==> config.mk <==
export PLATFORM = ihp-sg13g2
export DESIGN_NAME = ppu_frame_writer_flat
export DESIGN_NICKNAME = d
export VERILOG_FILES = /design/src/rtl/gb_video_pkg.sv /design/src/rtl/ppu_frame_writer_if.sv /design/src/rtl/ppu_frame_writer.sv /design/src/flat_wrapper.sv
export SDC_FILE = /design/constraint.sdc
export NUM_CORES = 1
export LEC_CHECK = 0
export ABC_AREA = 1
export BUFFER_PORTS_ARGS = -buffer_cell sg13g2_buf_2
export CAP_MARGIN = 20
export CORE_ASPECT_RATIO = 1.25
export CORE_MARGIN = 18
export CORE_UTILIZATION = 40
export CTS_BUF_LIST = sg13g2_buf_8
export CTS_CLUSTER_SIZE = 8
export DETAILED_ROUTE_END_ITERATION = 12
export GPL_ROUTABILITY_DRIVEN = 0
export HOLD_SLACK_MARGIN = 0.1
export PLACE_DENSITY = 0.68
export SLEW_MARGIN = 15
export SYNTH_ARGS = -nofsm -noshare
export SYNTH_HDL_FRONTEND = slang
export SYNTH_SLANG_ARGS = --single-unit
==> constraint.sdc <==
create_clock -name clock -period 1.72 [get_ports clock]
set_input_delay 0.086 -clock clock [delete_from_list [all_inputs] [get_ports clock]]
set_output_delay 0.086 -clock clock [all_outputs]
set_load 0.005 [all_outputs]
==> src/rtl/gb_video_pkg.sv <==
// Shared definitions for the Game Boy video path.
//   frame_writer_state_e : states of ppu_frame_writer
//   GB_LCD_WIDTH/HEIGHT  : native LCD geometry
//   GB_PIXEL_BITS        : native pixel depth (2-bit shade)
//   fb_addr_width()      : framebuffer address width {bank?, y, x}
package gb_video_pkg;

    typedef enum logic [1:0] {
        IDLE,
        WAIT_VBLANK,
        ACTIVE,
        CLEAR
    } frame_writer_state_e;

    localparam int unsigned GB_LCD_WIDTH  = 160;
    localparam int unsigned GB_LCD_HEIGHT = 144;
    localparam int unsigned GB_PIXEL_BITS = 2;

    function automatic int unsigned fb_addr_width(input int unsigned double_buffer,
                                                  input int unsigned y_bits,
                                                  input int unsigned x_bits);
        return double_buffer + y_bits + x_bits;
    endfunction

endpackage

==> src/rtl/ppu_frame_writer_if.sv <==
// Framebuffer write bus.
//   fb_write_en   : write strobe
//   fb_write_addr : {bank?, y, x}
//   fb_write_data : pixel value
// master = frame writer (drives), slave = framebuffer RAM (receives).
interface ppu_frame_writer_if #(
    parameter int unsigned ADDR_W     = 17,
    parameter int unsigned PIXEL_BITS = 2
);
    logic                  fb_write_en;
    logic [ADDR_W-1:0]     fb_write_addr;
    logic [PIXEL_BITS-1:0] fb_write_data;

    modport master (output fb_write_en, output fb_write_addr, output fb_write_data);
    modport slave  (input  fb_write_en, input  fb_write_addr, input  fb_write_data);
endinterface

==> src/rtl/ppu_frame_writer.sv <==
// Converts the PPU pixel stream into framebuffer RAM writes.
// Ports:
//   clock, reset      : core clock, synchronous active-high reset
//   ppu_pixel/valid   : pixel stream
//   ppu_hblank/vblank : line/frame level markers (rising edges are events)
//   ppu_lcdEnable     : LCD on
//   fb                : framebuffer write bus (master)
//   front_buffer      : bank the video reader displays
//   frame_done        : one-cycle pulse per swap / completed frame
//   frame_count       : completed frames (wraps)
//   err_overflow      : sticky, pixel outside the visible area
//   err_short_frame   : sticky, vblank before all lines were seen
module ppu_frame_writer
    import gb_video_pkg::*;
#(
    parameter int unsigned         WIDTH            = GB_LCD_WIDTH,
    parameter int unsigned         HEIGHT           = GB_LCD_HEIGHT,
    parameter int unsigned         X_BITS           = 8,
    parameter int unsigned         Y_BITS           = 8,
    parameter int unsigned         PIXEL_BITS       = GB_PIXEL_BITS,
    parameter int unsigned         DOUBLE_BUFFER    = 1,
    parameter int unsigned         CLEAR_ON_DISABLE = 1,
    parameter logic [PIXEL_BITS-1:0] CLEAR_VALUE    = '0
) (
    input  logic                  clock,
    input  logic                  reset,
    input  logic [PIXEL_BITS-1:0] ppu_pixel,
    input  logic                  ppu_valid,
    input  logic                  ppu_hblank,
    input  logic                  ppu_vblank,
    input  logic                  ppu_lcdEnable,
    ppu_frame_writer_if.master    fb,
    output logic                  front_buffer,
    output logic                  frame_done,
    output logic [15:0]           frame_count,
    output logic                  err_overflow,
    output logic                  err_short_frame
);

    localparam int unsigned ADDR_W = fb_addr_width(DOUBLE_BUFFER, Y_BITS, X_BITS);

    // Counters are one bit wider than the address fields so they can hold WIDTH/HEIGHT.
    localparam logic [X_BITS:0] X_END  = (X_BITS + 1)'(WIDTH);
    localparam logic [X_BITS:0] X_LAST = (X_BITS + 1)'(WIDTH - 1);
    localparam logic [Y_BITS:0] Y_END  = (Y_BITS + 1)'(HEIGHT);

    localparam frame_writer_state_e DISABLE_STATE = (CLEAR_ON_DISABLE != 0) ? CLEAR : IDLE;

    frame_writer_state_e state_q, state_d;
    logic [X_BITS:0]       x_q, x_d;
    logic [Y_BITS:0]       y_q, y_d;
    logic                  hb_q, hb_prev_q, vb_q, vb_prev_q;
    logic                  front_q, front_d;
    logic                  done_q, done_d;
    logic [15:0]           count_q, count_d;
    logic                  eov_q, eov_d;
    logic                  esf_q, esf_d;
    logic                  wen_q, wen_d;
    logic [ADDR_W-1:0]     waddr_q, waddr_d;
    logic [PIXEL_BITS-1:0] wdata_q, wdata_d;

    logic hb_rise, vb_rise, back;

    assign hb_rise = hb_q & ~hb_prev_q;
    assign vb_rise = vb_q & ~vb_prev_q;
    assign back    = ~front_q;

    always_comb begin
        state_d = state_q;
        x_d     = x_q;
        y_d     = y_q;
        front_d = front_q;
        done_d  = 1'b0;
        count_d = count_q;
        eov_d   = eov_q;
        esf_d   = esf_q;
        wen_d   = 1'b0;
        waddr_d = waddr_q;
        wdata_d = wdata_q;

        unique case (state_q)
            IDLE: begin
                if (ppu_lcdEnable) state_d = WAIT_VBLANK;
            end

            WAIT_VBLANK: begin
                if (!ppu_lcdEnable) begin
                    state_d = DISABLE_STATE;
                    x_d     = '0;
                    y_d     = '0;
                end else if (vb_rise) begin
                    state_d = ACTIVE;
                    x_d     = '0;
                    y_d     = '0;
                end
            end

            ACTIVE: begin
                if (!ppu_lcdEnable) begin
                    state_d = DISABLE_STATE;
                    x_d     = '0;
                    y_d     = '0;
                end else begin
                    // Pixel is placed at the old (x,y) before any row advance this cycle.
                    if (ppu_valid) begin
                        if (x_q < X_END && y_q < Y_END) begin
                            wen_d   = 1'b1;
                            waddr_d = ADDR_W'({back, y_q[Y_BITS-1:0], x_q[X_BITS-1:0]});
                            wdata_d = ppu_pixel;
                            x_d     = x_q + 1'b1;
                        end else begin
                            eov_d = 1'b1;
                        end
                    end
                    if (hb_rise) begin
                        x_d = '0;
                        if (y_q < Y_END) y_d = y_q + 1'b1;
                    end
                    if (vb_rise) begin
                        if (y_q == Y_END) begin
                            if (DOUBLE_BUFFER != 0) front_d = ~front_q;
                            done_d  = 1'b1;
                            count_d = count_q + 16'd1;
                        end else begin
                            esf_d = 1'b1;
                        end
                        x_d = '0;
                        y_d = '0;
                    end else if (vb_q) begin
                        x_d = '0;
                        y_d = '0;
                    end
                end
            end

            CLEAR: begin
                // y reaching HEIGHT marks the sweep as finished; swap one cycle later.
                if (y_q < Y_END) begin
                    wen_d   = 1'b1;
                    waddr_d = ADDR_W'({back, y_q[Y_BITS-1:0], x_q[X_BITS-1:0]});
                    wdata_d = CLEAR_VALUE;
                    if (x_q == X_LAST) begin
                        x_d = '0;
                        y_d = y_q + 1'b1;
                    end else begin
                        x_d = x_q + 1'b1;
                    end
                end else begin
                    if (DOUBLE_BUFFER != 0) front_d = ~front_q;
                    done_d  = 1'b1;
                    x_d     = '0;
                    y_d     = '0;
                    state_d = ppu_lcdEnable ? WAIT_VBLANK : IDLE;
                end
            end

            default: state_d = IDLE;
        endcase
    end

    always_ff @(posedge clock) begin
        if (reset) begin
            state_q   <= IDLE;
            x_q       <= '0;
            y_q       <= '0;
            hb_q      <= 1'b0;
            hb_prev_q <= 1'b0;
            vb_q      <= 1'b0;
            vb_prev_q <= 1'b0;
            front_q   <= 1'b0;
            done_q    <= 1'b0;
            count_q   <= '0;
            eov_q     <= 1'b0;
            esf_q     <= 1'b0;
            wen_q     <= 1'b0;
            waddr_q   <= '0;
            wdata_q   <= '0;
        end else begin
            state_q   <= state_d;
            x_q       <= x_d;
            y_q       <= y_d;
            hb_q      <= ppu_hblank;
            hb_prev_q <= hb_q;
            vb_q      <= ppu_vblank;
            vb_prev_q <= vb_q;
            front_q   <= front_d;
            done_q    <= done_d;
            count_q   <= count_d;
            eov_q     <= eov_d;
            esf_q     <= esf_d;
            wen_q     <= wen_d;
            waddr_q   <= waddr_d;
            wdata_q   <= wdata_d;
        end
    end

    assign fb.fb_write_en   = wen_q;
    assign fb.fb_write_addr = waddr_q;
    assign fb.fb_write_data = wdata_q;
    assign front_buffer     = front_q;
    assign frame_done       = done_q;
    assign frame_count      = count_q;
    assign err_overflow     = eov_q;
    assign err_short_frame  = esf_q;

endmodule

==> src/flat_wrapper.sv <==
// flat-port wrapper written by rule: the top's interface ports become plain ports
module ppu_frame_writer_flat import gb_video_pkg::*;
#(
    parameter int unsigned         WIDTH            = GB_LCD_WIDTH,
    parameter int unsigned         HEIGHT           = GB_LCD_HEIGHT,
    parameter int unsigned         X_BITS           = 8,
    parameter int unsigned         Y_BITS           = 8,
    parameter int unsigned         PIXEL_BITS       = GB_PIXEL_BITS,
    parameter int unsigned         DOUBLE_BUFFER    = 1,
    parameter int unsigned         CLEAR_ON_DISABLE = 1,
    parameter logic [PIXEL_BITS-1:0] CLEAR_VALUE    = '0
)
  (clock, reset, ppu_pixel, ppu_valid, ppu_hblank, ppu_vblank, ppu_lcdEnable, front_buffer, frame_done, frame_count, err_overflow, err_short_frame, fb_fb_write_en, fb_fb_write_addr, fb_fb_write_data);
  ppu_frame_writer_if #(.ADDR_W(17), .PIXEL_BITS(PIXEL_BITS)) fb_i ();
  input  logic clock;
  input  logic reset;
  input  logic [PIXEL_BITS-1:0] ppu_pixel;
  input  logic ppu_valid;
  input  logic ppu_hblank;
  input  logic ppu_vblank;
  input  logic ppu_lcdEnable;
  output logic front_buffer;
  output logic frame_done;
  output logic [15:0] frame_count;
  output logic err_overflow;
  output logic err_short_frame;
  output wire logic [$bits(fb_i.fb_write_en)-1:0] fb_fb_write_en;
  output wire logic [$bits(fb_i.fb_write_addr)-1:0] fb_fb_write_addr;
  output wire logic [$bits(fb_i.fb_write_data)-1:0] fb_fb_write_data;
  assign fb_fb_write_en = fb_i.fb_write_en;
  assign fb_fb_write_addr = fb_i.fb_write_addr;
  assign fb_fb_write_data = fb_i.fb_write_data;
  ppu_frame_writer #(.WIDTH(WIDTH), .HEIGHT(HEIGHT), .X_BITS(X_BITS), .Y_BITS(Y_BITS), .PIXEL_BITS(PIXEL_BITS), .DOUBLE_BUFFER(DOUBLE_BUFFER), .CLEAR_ON_DISABLE(CLEAR_ON_DISABLE), .CLEAR_VALUE(CLEAR_VALUE)) u_core (.clock(clock), .reset(reset), .ppu_pixel(ppu_pixel), .ppu_valid(ppu_valid), .ppu_hblank(ppu_hblank), .ppu_vblank(ppu_vblank), .ppu_lcdEnable(ppu_lcdEnable), .fb(fb_i), .front_buffer(front_buffer), .frame_done(frame_done), .frame_count(frame_count), .err_overflow(err_overflow), .err_short_frame(err_short_frame));
endmodule
After elaboration in Yosys (flattened, before gate mapping)
Cells that the tools add are included.
Widths: inputs -> output; s select.
{"block": "word_totals", "ff_bits": 64, "output_inout_bits": 40}
{"block": "op_classes", "bitwise_logic": 7, "reduce_logical": 12, "eq_ne": 20, "n_mux": 51, "magnitude_cmp": 2, "n_addsub": 3}
{"op": "$mux 9", "n": 17}
{"op": "$mux 17", "n": 4}
{"op": "$pmux 9 s3", "n": 2}
{"op": "$pmux 17 s2", "n": 1}
{"op": "$reduce_and 4->1", "n": 5}
{"op": "$add 9x1->9 const B", "n": 2}
{"op": "$eq 9x8->1 const B", "n": 2}
{"op": "$lt 9x8->1 const B", "n": 2}
{"op": "$mux 2", "n": 9}
{"op": "$add 16x1->16 const B", "n": 1}
{"op": "$reduce_and 5->1", "n": 3}
{"op": "$mux 1", "n": 13}
{"op": "$ne 2x2->1 const B", "n": 5}
{"op": "$ne 5x2->1 const B", "n": 2}
{"op": "$ne 2x1->1 const B", "n": 4}
{"op": "$pmux 2 s4", "n": 1}
{"op": "$ne 6x2->1 const B", "n": 1}
{"op": "$ne 6x3->1 const B", "n": 1}
{"op": "$pmux 1 s2", "n": 3}
{"op": "$not 1->1", "n": 5}
{"op": "$eq 2x2->1 const B", "n": 2}
{"op": "$pmux 2 s2", "n": 1}
{"op": "$ne 3x2->1 const B", "n": 1}
{"op": "$ne 3x3->1 const B", "n": 1}
{"op": "6 further kinds", "n": 7}

Longest topological paths before layout
Gate-level depths: netlist of run 1.
{"block": "logic_depth", "depth_word": 9, "depth_mapped": 13}

Least setup slack after synthesis of run 1
No wires, ideal clock.
{"block": "synth_timing", "path_type": "register to register", "startpoint": "register u_core.state_q[0]", "endpoint": "register u_core.count_q[14], in the netlist u_core.frame_count[14]", "synth_period_minus_slack_ns": 1.180, "stages_incl_launch_ff": 11, "path_buffers": 0, "slack_ns": 0.540, "t_arrival_ns": 1.061, "required_time_ns": 1.601, "path_cell_list": "dfrbpq_1 inv_4 nand3_1 nor2b_2 nor2b_2 nand3_1 nor2_2 nand3_1 nand2_1 nand2_1 nor2b_2"}
{"block": "synth_between", "elab_chain_cells": 2}
{"item": "from (decl)", "line_no": "ppu_frame_writer.sv:49", "text": "frame_writer_state_e state_q, state_d;"}
{"item": "from (signal assigned)", "line_no": "ppu_frame_writer.sv:179", "text": "state_q <= state_d;"}
{"item": "$eq 2x2->1", "line_no": "ppu_frame_writer.sv:81", "text": "unique case (state_q)"}
{"item": "$reduce_and 4->1 (no source line)"}
{"item": "to (signal assigned)", "line_no": "ppu_frame_writer.sv:188", "text": "count_q <= count_d;"}
{"item": "to (decl)", "line_no": "ppu_frame_writer.sv:55", "text": "logic [15:0] count_q, count_d;"}
Every way passes these cells.
A chain may end at the register's enable or synchronous reset.

Final worst setup path of run 1
{"block": "layout_timing", "startpoint": "register u_core.state_q[0]", "endpoint": "register u_core.x_q[7]"}
{"block": "layout_between", "elab_chain_cells": 3, "elab_cells_between_ends": 9, "cone_classes": "eq/ne: 6; mux: 1; reduce/logical: 2"}
{"item": "$eq 2x2->1 or $eq 2x1->1 (tied branches)", "line_no": "ppu_frame_writer.sv:81"}
{"item": "$ne 6x2->1 (no source line) (tied with other cells)"}
{"item": "$reduce_and 4->1 (no source line)"}
{"item": "to (signal assigned)", "line_no": "ppu_frame_writer.sv:164", "text": "x_q <= '0;"}
{"item": "to (signal assigned)", "line_no": "ppu_frame_writer.sv:180", "text": "x_q <= x_d;"}
{"item": "to (decl)", "line_no": "ppu_frame_writer.sv:50", "text": "logic [X_BITS:0] x_q, x_d;"}
Parallel ways exist; a longest one is shown, timed or not.

==> impl_metrics.toml, run 1 <==
[global_routing]
antenna_found_initial = 0
grt_start_max_net_pins = 17
grt_pass1_vias = 2476
grt_pass1_wl_um = 15300
track_usage_pct = 5.86
grt_overflow = 0

[floorplan]
die_x_um = 141
die_h_um = 167
num_rows = 34
start_util_pct = 41.1
core_sq_um = 13400
dieArea_sq_um = 23600
io_pins = 48
taps = 0

[status]
violations = "max-fanout violations"
status = "finished, violations left"

[clock_network]
ctsHoldBuffers = 4
numCtsBuffers = 17
clockBufferDepth = 2
clock_latency_ns = 0.22
postCtsSetupRepairBufs = 0
cts-root-buf = "buf_8"
h-tree-depth = 4
ctsResizeCount = 0
cts_tree = "done"
clock_sinks = 64
clk_pin_slew_ns = 0.03

[setup_path]
cp-end-kind = "flip-flop"
worstPathMaxFanout = 5
arrival_ns = 1.51
start_kind = "flip-flop"
critPathRequiredTime_ns = 1.81
worstSetupPathType = "flip-flop to flip-flop"

[sta]
finClkSkew_ns = 0.00759
worst_pin_slew_ns = 0.393
slew-limit-headroom_pct = 84.3
finalSetupViolCount = 0
fanout_violations = 1
finalSetupTns_ns = 0
fmax_mhz = 700
maxSlewViolCount = 0
grt_setup_unrepaired = "false"
finalHoldViolations = 0
fin_crit_sh_pct = 83.0
period_needed_ns = 1.43

[synth]
syn_area_sq_um = 5520
ys_warn_count = 1
ys_ff_latch = 64
ys_types = 29
ys_seq_area_share_pct = 56.8
syn-mean-instance-area_sq_um = 15.9
postSynthCellCount = 348

[detailed_routing]
route.metal4.wl_um = 218
wl_per_cell_um = 19.3
drt-vias-per-instance = 5.12
antenna_left = 0
dr_wl_metal3_um = 3320
drc = 0
drt_iter0_drc = 124
num_vias = 2486
drt-metal2-wl_um = 5860
drt_first_pass_iters = 4
drt_wl_total_um = 9400

[worst_hold_path]
hold_path_class = "input pin to flip-flop"

[placement]
place_area_sq_um = 6430
io_buffers = 47
hpwlAfterDp_um = 7510

[power]
ir_drop_mv = 4.22
power.total_w = 0.00354
p_leak_nw = 444
p_per_area_nw_per_um2 = 513

[finish]
nNetsFinal = 496
antenna_cells = 0
drive_above_1_share_pct = 18.3
synthToLayoutAreaGrowth_pct = 24.9
finalInstanceArea_sq_um = 6890

[run]
drv_cap = 0
-- per-stage QoR --
step           std cells  hold slack, ns  setup WS, ns  util [%]
3_3_place_gp         465           0.240         0.344      47.8
2_1_floorplan        411           0.176         0.540         -
4_1_cts              486           0.168         0.281      51.3
3_5_place_dp         465           0.242         0.294      47.8
6_report             486           0.174         0.292      51.3
5_1_grt              486           0.184         0.116      51.3
-- critical path, stage by stage (launching register included) --
cell      delay, ns
dfrbpq_1       0.22
inv_4          0.04
nand3_1        0.17
nor2_2         0.14
o21ai_1        0.13
nand2_2        0.08
o21ai_1        0.09
buf_1          0.14
inv_1          0.10
o21ai_1        0.08
nor3_1         0.12
-- where the power goes --
group          internal, W  switching (W)
clock network     0.000716       0.000396
logic             0.000100       0.000179
registers          0.00212      0.0000305
-- registers in the layout (all words and copies together) (netlist names), 2 cells and up --
name and count:
u_core.fb.fb_write_addr 17, u_core.state_q 2, u_core.fb.fb_write_data 2, u_core.frame_count 16, u_core.y_q 9, u_core.x_q 9
-- Yosys cell counts --
master    number  share of area, %
or2_1          1              0.16
dfrbpq_1      64                57
buf_2          2              0.33
nand2_1       28               3.7
buf_8          1              0.43
nand4_1        2              0.39
buf_4          1              0.26
o21ai_1       35               5.8
tiehi          1              0.13
inv_4          1              0.20
buf_1          5              0.66
a21oi_1       33               5.4
a21o_1         1              0.23
xor2_1         2              0.53
nand3_1       10               1.6
inv_2          1              0.13
nor2_2         6               1.2
nand2_2        7               1.4
inv_1         48               4.7
nor3_2         3              0.89
and3_1         1              0.23
and2_1         3              0.49
nand2b_1       4              0.66
xnor2_1        2              0.53
nor2_1        45               5.9
nor3_1        26               4.3
nor2b_2        5               1.2
a21oi_2        2              0.53
nor2b_1        8               1.3
-- routing by layer --
layer   part of all wire (%)  up-vias  global-route usage (%)
Metal5                     0        -                       0
Metal4                   2.3        0                       0
Metal3                    35       45                    7.76
Metal2                    62     1045                    16.7
Metal1                     -     1396                       -
-- final cells by class --
| type | instances | area (sq um) |
|---|---|---|
| Inverter | 50 | 279 |
| Multi-Input combinational cell | 224 | 2010 |
| Fill cell | 773 | 6550 |
| Timing Repair Buffer | 67 | 608 |
| Tie cell | 64 | 464 |
| Sequential cell | 64 | 3140 |
| Clock buffer | 17 | 401 |
-- cells in the final DEF (no fill, tap or decap) --
master,count
or2_1,1
buf_8,17
xor2_1,2
buf_2,47
inv_4,1
and3_1,1
a21oi_2,2
nor3_1,26
inv_2,1
inv_1,48
nand2_2,7
nor2b_1,8
nor2_2,6
nand2b_1,4
nor3_2,3
nor2_1,45
o21ai_1,35
and2_1,3
tiehi,64
xnor2_1,2
dlygate4sd3_1,4
nand3_1,10
nor2b_2,5
a21o_1,1
nand2_1,28
dfrbpq_1,64
buf_1,16
a21oi_1,33
nand4_1,2
-- cell families after synthesis --
kind of cell           synth area share [%]
other                                 0.131
flip-flops                             56.8
AND/OR/NAND/NOR                        23.4
XOR/XNOR                               1.05
AO/OA/AOI/OAI                          11.9
buffers and inverters                  6.74
-- final timing paths --
kind | startpoint | end | slack (ns) | cells past startpoint
max | u_core.state_q[0] | u_core.x_q[7] | 0.29 | 10
min | ppu_valid | u_core.err_overflow | 0.17 | 5
max reg2reg | u_core.state_q[0] | u_core.x_q[7] | 0.29 | 10
min reg2reg | u_core.hb_q | u_core.hb_prev_q | 0.27 | 2
(Power assumes the default switching activity.)
==> run 2: changes to the inputs <==
--- a/config.mk
+++ b/config.mk
@@ -5,7 +5,7 @@
 export SDC_FILE = /design/constraint.sdc
 export NUM_CORES = 1
 export LEC_CHECK = 0
-export ABC_AREA = 1
+export ABC_AREA = 0
 export BUFFER_PORTS_ARGS = -buffer_cell sg13g2_buf_2
 export CAP_MARGIN = 20
 export CORE_ASPECT_RATIO = 1.25
@@ -16,7 +16,7 @@
 export DETAILED_ROUTE_END_ITERATION = 12
 export GPL_ROUTABILITY_DRIVEN = 0
 export HOLD_SLACK_MARGIN = 0.1
-export PLACE_DENSITY = 0.68
+export PLACE_DENSITY = 0.67
 export SLEW_MARGIN = 15
 export SYNTH_ARGS = -nofsm -noshare
 export SYNTH_HDL_FRONTEND = slang
==> constraint.sdc (replaced) <==
create_clock -name clock -period 1.32 [get_ports clock]
set_input_delay 0.066 -clock clock [delete_from_list [all_inputs] [get_ports clock]]
set_output_delay 0.066 -clock clock [all_outputs]
set_load 0.005 [all_outputs]
==> impl_metrics.toml, run 2 <==
[global_routing]
grt_overflow = 0
grt_pass1_wl_um = 18200
grt_start_max_net_pins = 17
grt_use_metal3_pct = 8.88
antenna_found_initial = 0
grt_util_metal4_pct = 0.0539
use_metal2_pct = 17.1
global_route.peak_usage_layer = "Metal2"
grt_pass1_vias = 2992
track_usage_pct = 6.25

[sta]
finalSetupViolCount = 0
finalHoldViolations = 0
worst_pin_slew_ns = 0.276
grt_setup_unrepaired = "true"
finClkSkew_ns = 0.00973
fin_ws_ns = 0.0408
fanout_violations = 1
maxSlewViolCount = 0
worst_hold_slack_ns = 0.144
fin_crit_sh_pct = 96.9
slew-limit-headroom_pct = 89.0
fmax_mhz = 782
period_needed_ns = 1.28

[floorplan]
core_sq_um = 15000
start_util_pct = 40.9
dieArea_sq_um = 25600
die_x_um = 147
die_h_um = 174
io_pins = 48
taps = 0
num_rows = 36

[placement]
pre_cts_ws_ns = -0.0266
dp_cells = 510
place_area_sq_um = 7250
hpwlAfterDp_um = 8740
io_buffers = 47

[power]
power.total_w = 0.00444
p_per_area_nw_per_um2 = 552
ir_drop_mv = 8.55
p_leak_nw = 473

[synth]
ys_types = 35
postSynthCellCount = 362
synth_most_common_cell = "dfrbpq_1"
netlist.area_leader.share_pct = 51.2
synthTopCellsByArea = "dfrbpq_1 (51%), a21oi_1 (5.3%), nand2_1 (4.0%)"
ys_warn_count = 1
ys_ff_latch = 64
synth_ff_type = "dfrbpq_1"
syn-mean-instance-area_sq_um = 16.9
ys_top_cells_by_count = "dfrbpq_1 (64), a21oi_1 (36), nand2_1 (34), nor2_1 (25), o21ai_1 (18)"
syn_area_sq_um = 6120
ys_seq_area_share_pct = 51.2
synth.largest_area_cell = "dfrbpq_1"

[setup_path]
cp-end-kind = "flip-flop"
cpMostUsedCell = "o21ai_1"
crit_chain = "or4_1 -> a221oi_1 -> o21ai_1 -> buf_4 -> buf_1 -> o21ai_1 -> a21oi_1"
slowest_stage = "or4_1"
critPathRequiredTime_ns = 1.42
start_kind = "flip-flop"
critPathMaxStageDelay_ns = 0.25
worstPathMaxFanout = 8
worstSetupPathType = "flip-flop to flip-flop"
arrival_ns = 1.38

[clock_network]
cts-root-buf = "buf_8"
numCtsBuffers = 17
clk_pin_slew_ns = 0.03
clock_sinks = 64
clockBufferDepth = 2
h-tree-depth = 4
clock_latency_ns = 0.23
cts_tree = "done"

[finish]
final_common_cell = "tiehi"
finalNonFillerCells = 565
layout_common_cells = "tiehi (64), dfrbpq_1 (60), buf_2 (59)"
nNetsFinal = 560
finalInstanceArea_sq_um = 8050
drive_above_1_share_pct = 21.6
largest_reg_flops = 17
antenna_cells = 0
synthToLayoutAreaGrowth_pct = 31.5

[run]
drv_cap = 0

[detailed_routing]
drt_iter0_drc = 149
drc = 0
route.metal4.wl_um = 221
drt_wl_total_um = 11400
drt_first_pass_iters = 4
wl_per_cell_um = 20.1
num_vias = 2984
dr_wl_metal3_um = 4450
drt-metal2-wl_um = 6690
antenna_left = 0
drt-vias-per-instance = 5.28

[status]
violations = "max-fanout violations"
status = "finished, violations left"

[worst_hold_path]
hold_path_class = "input pin to flip-flop"
-- run 2: cell count changes in the layout (fill, tap and decap cells not counted), sizes merged, moves of 7 or more --
cell   previous run  this run
mux2              0         7
o21ai            35        18
inv              50        31
a21oi            35        46
or2               1         8
buf              80       138
nand4             2        15
nor3             29         3
or3               0        12
nand2            35        43
and3              1        10
nor2             51        27
-- run 2: power by group --
part / switching, W / internal [W] / total, W
Sequential: 0.0000101 / 0.00266 / 0.00267
Clock: 0.000567 / 0.000969 / 0.00154
Combinational: 0.000143 / 0.0000958 / 0.000239
Total: 0.000720 / 0.00372 / 0.00444
-- run 2: metal layers --
metal / up-vias / part of all wire [%]
Metal1: 1645 / -
Metal2: 1290 / 59
Metal5: - / 0
Metal3: 49 / 39
Metal4: 0 / 1.9
-- run 2: cell type report --
| cell class | instances | area [sq um] |
|---|---|---|
| Fill cell | 836 | 6910 |
| Sequential cell | 64 | 3140 |
| Multi-Input combinational cell | 263 | 2750 |
| Timing Repair Buffer | 126 | 1120 |
| Tie cell | 64 | 464 |
| Clock buffer | 17 | 401 |
| Inverter | 16 | 87.1 |
| Clock inverter | 15 | 81.6 |
-- run 2: cell families after synthesis --
group	Yosys count	share of synthesized area (%)
other cells	1	0.119
flops	64	51.2
buf+inv	34	4.86
simple gates	173	27.0
xor+xnor	8	1.90
mux	7	2.08
compound gates	75	12.8
-- run 2: critical path: cells and delay by family, from the launching register on --
kind / cells / cell delay (ns)
compound gates: 4 / 0.51
flops: 1 / 0.19
buf+inv: 2 / 0.20
simple gates: 1 / 0.25
-- run 2: timing repair --
item / 4_1_cts / 5_1_grt
hold buffers: 4 / 1
pin swaps: 1 / 19
setup endpoints to repair: 3 / 39
hold endpoints to repair: 4 / 1
resized for setup: 0 / 22
setup buffers: 1 / 17
-- run 2: path summary, 6_finish.rpt --
check	startpoint	endpoint	slack (ns)	depth (start not counted)
hold reg to reg	u_core.hb_q	u_core.hb_prev_q	0.28	1
setup / recovery	u_core.y_q[6]	u_core.x_q[5]	0.04	7
setup reg to reg	u_core.y_q[6]	u_core.x_q[5]	0.04	7
hold / removal	ppu_lcdEnable	u_core.state_q[0]	0.14	4
-- run 2: metrics by stage --
stage               setup TNS (ns)  util (%)
floorplan                   -0.573         -
global placement                 0      48.4
detailed placement         -0.0526      48.4
CTS                              0      52.2
global route                -0.906      53.8
finish                           0      53.8
==> run 3: changes to the inputs <==
--- a/config.mk
+++ b/config.mk
@@ -17,7 +17,8 @@
 export GPL_ROUTABILITY_DRIVEN = 0
 export HOLD_SLACK_MARGIN = 0.1
 export PLACE_DENSITY = 0.67
-export SLEW_MARGIN = 15
+export RECOVER_POWER = 50
+export SLEW_MARGIN = 20
 export SYNTH_ARGS = -nofsm -noshare
 export SYNTH_HDL_FRONTEND = slang
 export SYNTH_SLANG_ARGS = --single-unit
==> impl_metrics.toml, run 3 (same netlist as run 2, synthesis figures left out) <==
[status]
status = "finished, violations left"
violations = "max-fanout violations"

[sta]
fin_ws_ns = 0.0409
finClkSkew_ns = 0.0111
finalHoldViolations = 0
maxSlewViolCount = 0
fanout_violations = 1
fin_crit_sh_pct = 96.9
fmax_mhz = 782
period_needed_ns = 1.28
finalSetupViolCount = 0
worst_hold_slack_ns = 0.142
worst_pin_slew_ns = 0.276
grt_setup_unrepaired = "true"
slew-limit-headroom_pct = 89.0

[finish]
final_common_cell = "buf_1"
antenna_cells = 0
drive_above_1_share_pct = 14.7
layout_common_cells = "buf_1 (94), tiehi (64), dfrbpq_1 (60)"
largest_reg_flops = 17
multiInputGateArea_sq_um = 2750
ff_latch_area_sq_um = 3140
finalNonFillerCells = 565
nNetsFinal = 560
synthToLayoutAreaGrowth_pct = 30.3
fillers = 855

[global_routing]
grt_util_metal4_pct = 0.0539
use_metal2_pct = 17.1
grt_overflow = 0
antenna_found_initial = 0
grt_start_max_net_pins = 17
global_route.peak_usage_layer = "Metal2"
grt_pass1_wl_um = 18200
grt_pass1_vias = 2992
grt_use_metal3_pct = 8.88
track_usage_pct = 6.25

[clock_network]
clock_sinks = 64
clock_latency_ns = 0.23
h-tree-depth = 4
cts_tree = "done"
clockBufferDepth = 2
numCtsBuffers = 17
cts-root-buf = "buf_8"
clk_pin_slew_ns = 0.03

[placement]
pre_cts_ws_ns = -0.0266
hpwlAfterDp_um = 8740
io_buffers = 47
dp_cells = 510

[worst_hold_path]
hold_path_class = "input pin to flip-flop"

[detailed_routing]
drt_wl_total_um = 11300
drt_first_pass_iters = 4
num_vias = 3001
drt-vias-per-instance = 5.31
wl_per_cell_um = 20.0
antenna_left = 0
drc = 0
drt_iter0_drc = 151

[setup_path]
cpMostUsedCell = "o21ai_1"
crit_buf_inv = 2
r2r_start = "u_core.y_q[6]"
slowest_stage = "or4_1"
start_kind = "flip-flop"
worstPathMaxFanout = 8
arrival_ns = 1.38
critPathRequiredTime_ns = 1.42
r2r_slack_ns = 0.04
cp.depth = 7
crit_family = "compound AO/OA/AOI/OAI gates"
worstSetupPathType = "flip-flop to flip-flop"
crit_path_end = "u_core.x_q[5]"
r2r_end = "u_core.x_q[5]"
cp-end-kind = "flip-flop"
cp-startpoint = "u_core.y_q[6]"
reg2regPathDepth = 7
crit_chain = "or4_1 -> a221oi_1 -> o21ai_1 -> buf_4 -> buf_1 -> o21ai_1 -> a21oi_1"
critPathMaxStageDelay_ns = 0.25

[floorplan]
die_h_um = 174
io_pins = 48
num_rows = 36
dieArea_sq_um = 25600
die_x_um = 147
core_sq_um = 15000
taps = 0
start_util_pct = 40.9

[power]
ir_drop_mv = 5.68
p_per_area_nw_per_um2 = 557
p_leak_nw = 472

[run]
drv_cap = 0
==> run 3: changes by cell type in the layout (fill, tap and decap cells not counted) <==
cell and delta:
buf_2 -39, buf_1 +39
==> run 3: layout make-up <==
cell class	count	share of cell area [%]
multi-input combinational	263	34.5
clock inverter	15	1.02
clock buffer	17	5.03
tie	64	5.82
timing repair buffer	126	13.1
inverter	16	1.09
sequential	64	39.4
==> run 3: worst reg2reg max path: cells and delay by family, from the launching register on <==
family	cells	stage delay [ns]
AO/OA/AOI/OAI	4	0.51
buffers and inverters	2	0.20
flip-flops	1	0.19
AND/OR/NAND/NOR	1	0.25
==> run 3: power by group <==
group	internal (W)	total [W]	switching, W
Combinational	0.0000946	0.000237	0.000143
Sequential	0.00266	0.00267	0.0000101
Clock	0.000969	0.00154	0.000571
Total	0.00372	0.00444	0.000723
==> run 3: worst min-delay path by stage <==
stage	from	endpoint	cells after the start
floorplan	ppu_hblank	u_core.hb_q	1
global placement	ppu_hblank	u_core.hb_q	2
detailed placement	ppu_hblank	u_core.hb_q	2
CTS	reset	u_core.y_q[8]	3
global route	ppu_lcdEnable	u_core.state_q[0]	4
finish	ppu_lcdEnable	u_core.state_q[0]	4
==> run 3: what timing repair did <==
| action | in CTS | in global routing |
|---|---|---|
| pin swaps | 1 | 19 |
| hold buffers | 4 | 1 |
| resized for setup | 0 | 22 |
| endpoints found under the setup margin | 3 | 39 |
| setup buffers | 1 | 17 |
| endpoints found under the hold margin | 4 | 1 |
==> run 3: per-stage QoR <==
stage / total power, W / area (sq um) / setup TNS, ns / util [%]
3_3_place_gp: 0.00290 / 7250 / 0 / 48.4
3_5_place_dp: 0.00290 / 7250 / -0.0526 / 48.4
4_1_cts: 0.00446 / 7800 / 0 / 52.2
5_1_grt: 0.00459 / 7970 / -0.906 / 53.3
2_1_floorplan: 0.00284 / 6580 / -0.573 / -
6_report: 0.00444 / 7970 / 0 / 53.3
==> run 3: routing by layer <==
metal	share of wire (%)	up-vias	wire, um
Metal1	-	1644	-
Metal2	59	1309	6640
Metal3	39	48	4450
Metal4	1.9	0	213
Metal5	0	-	0
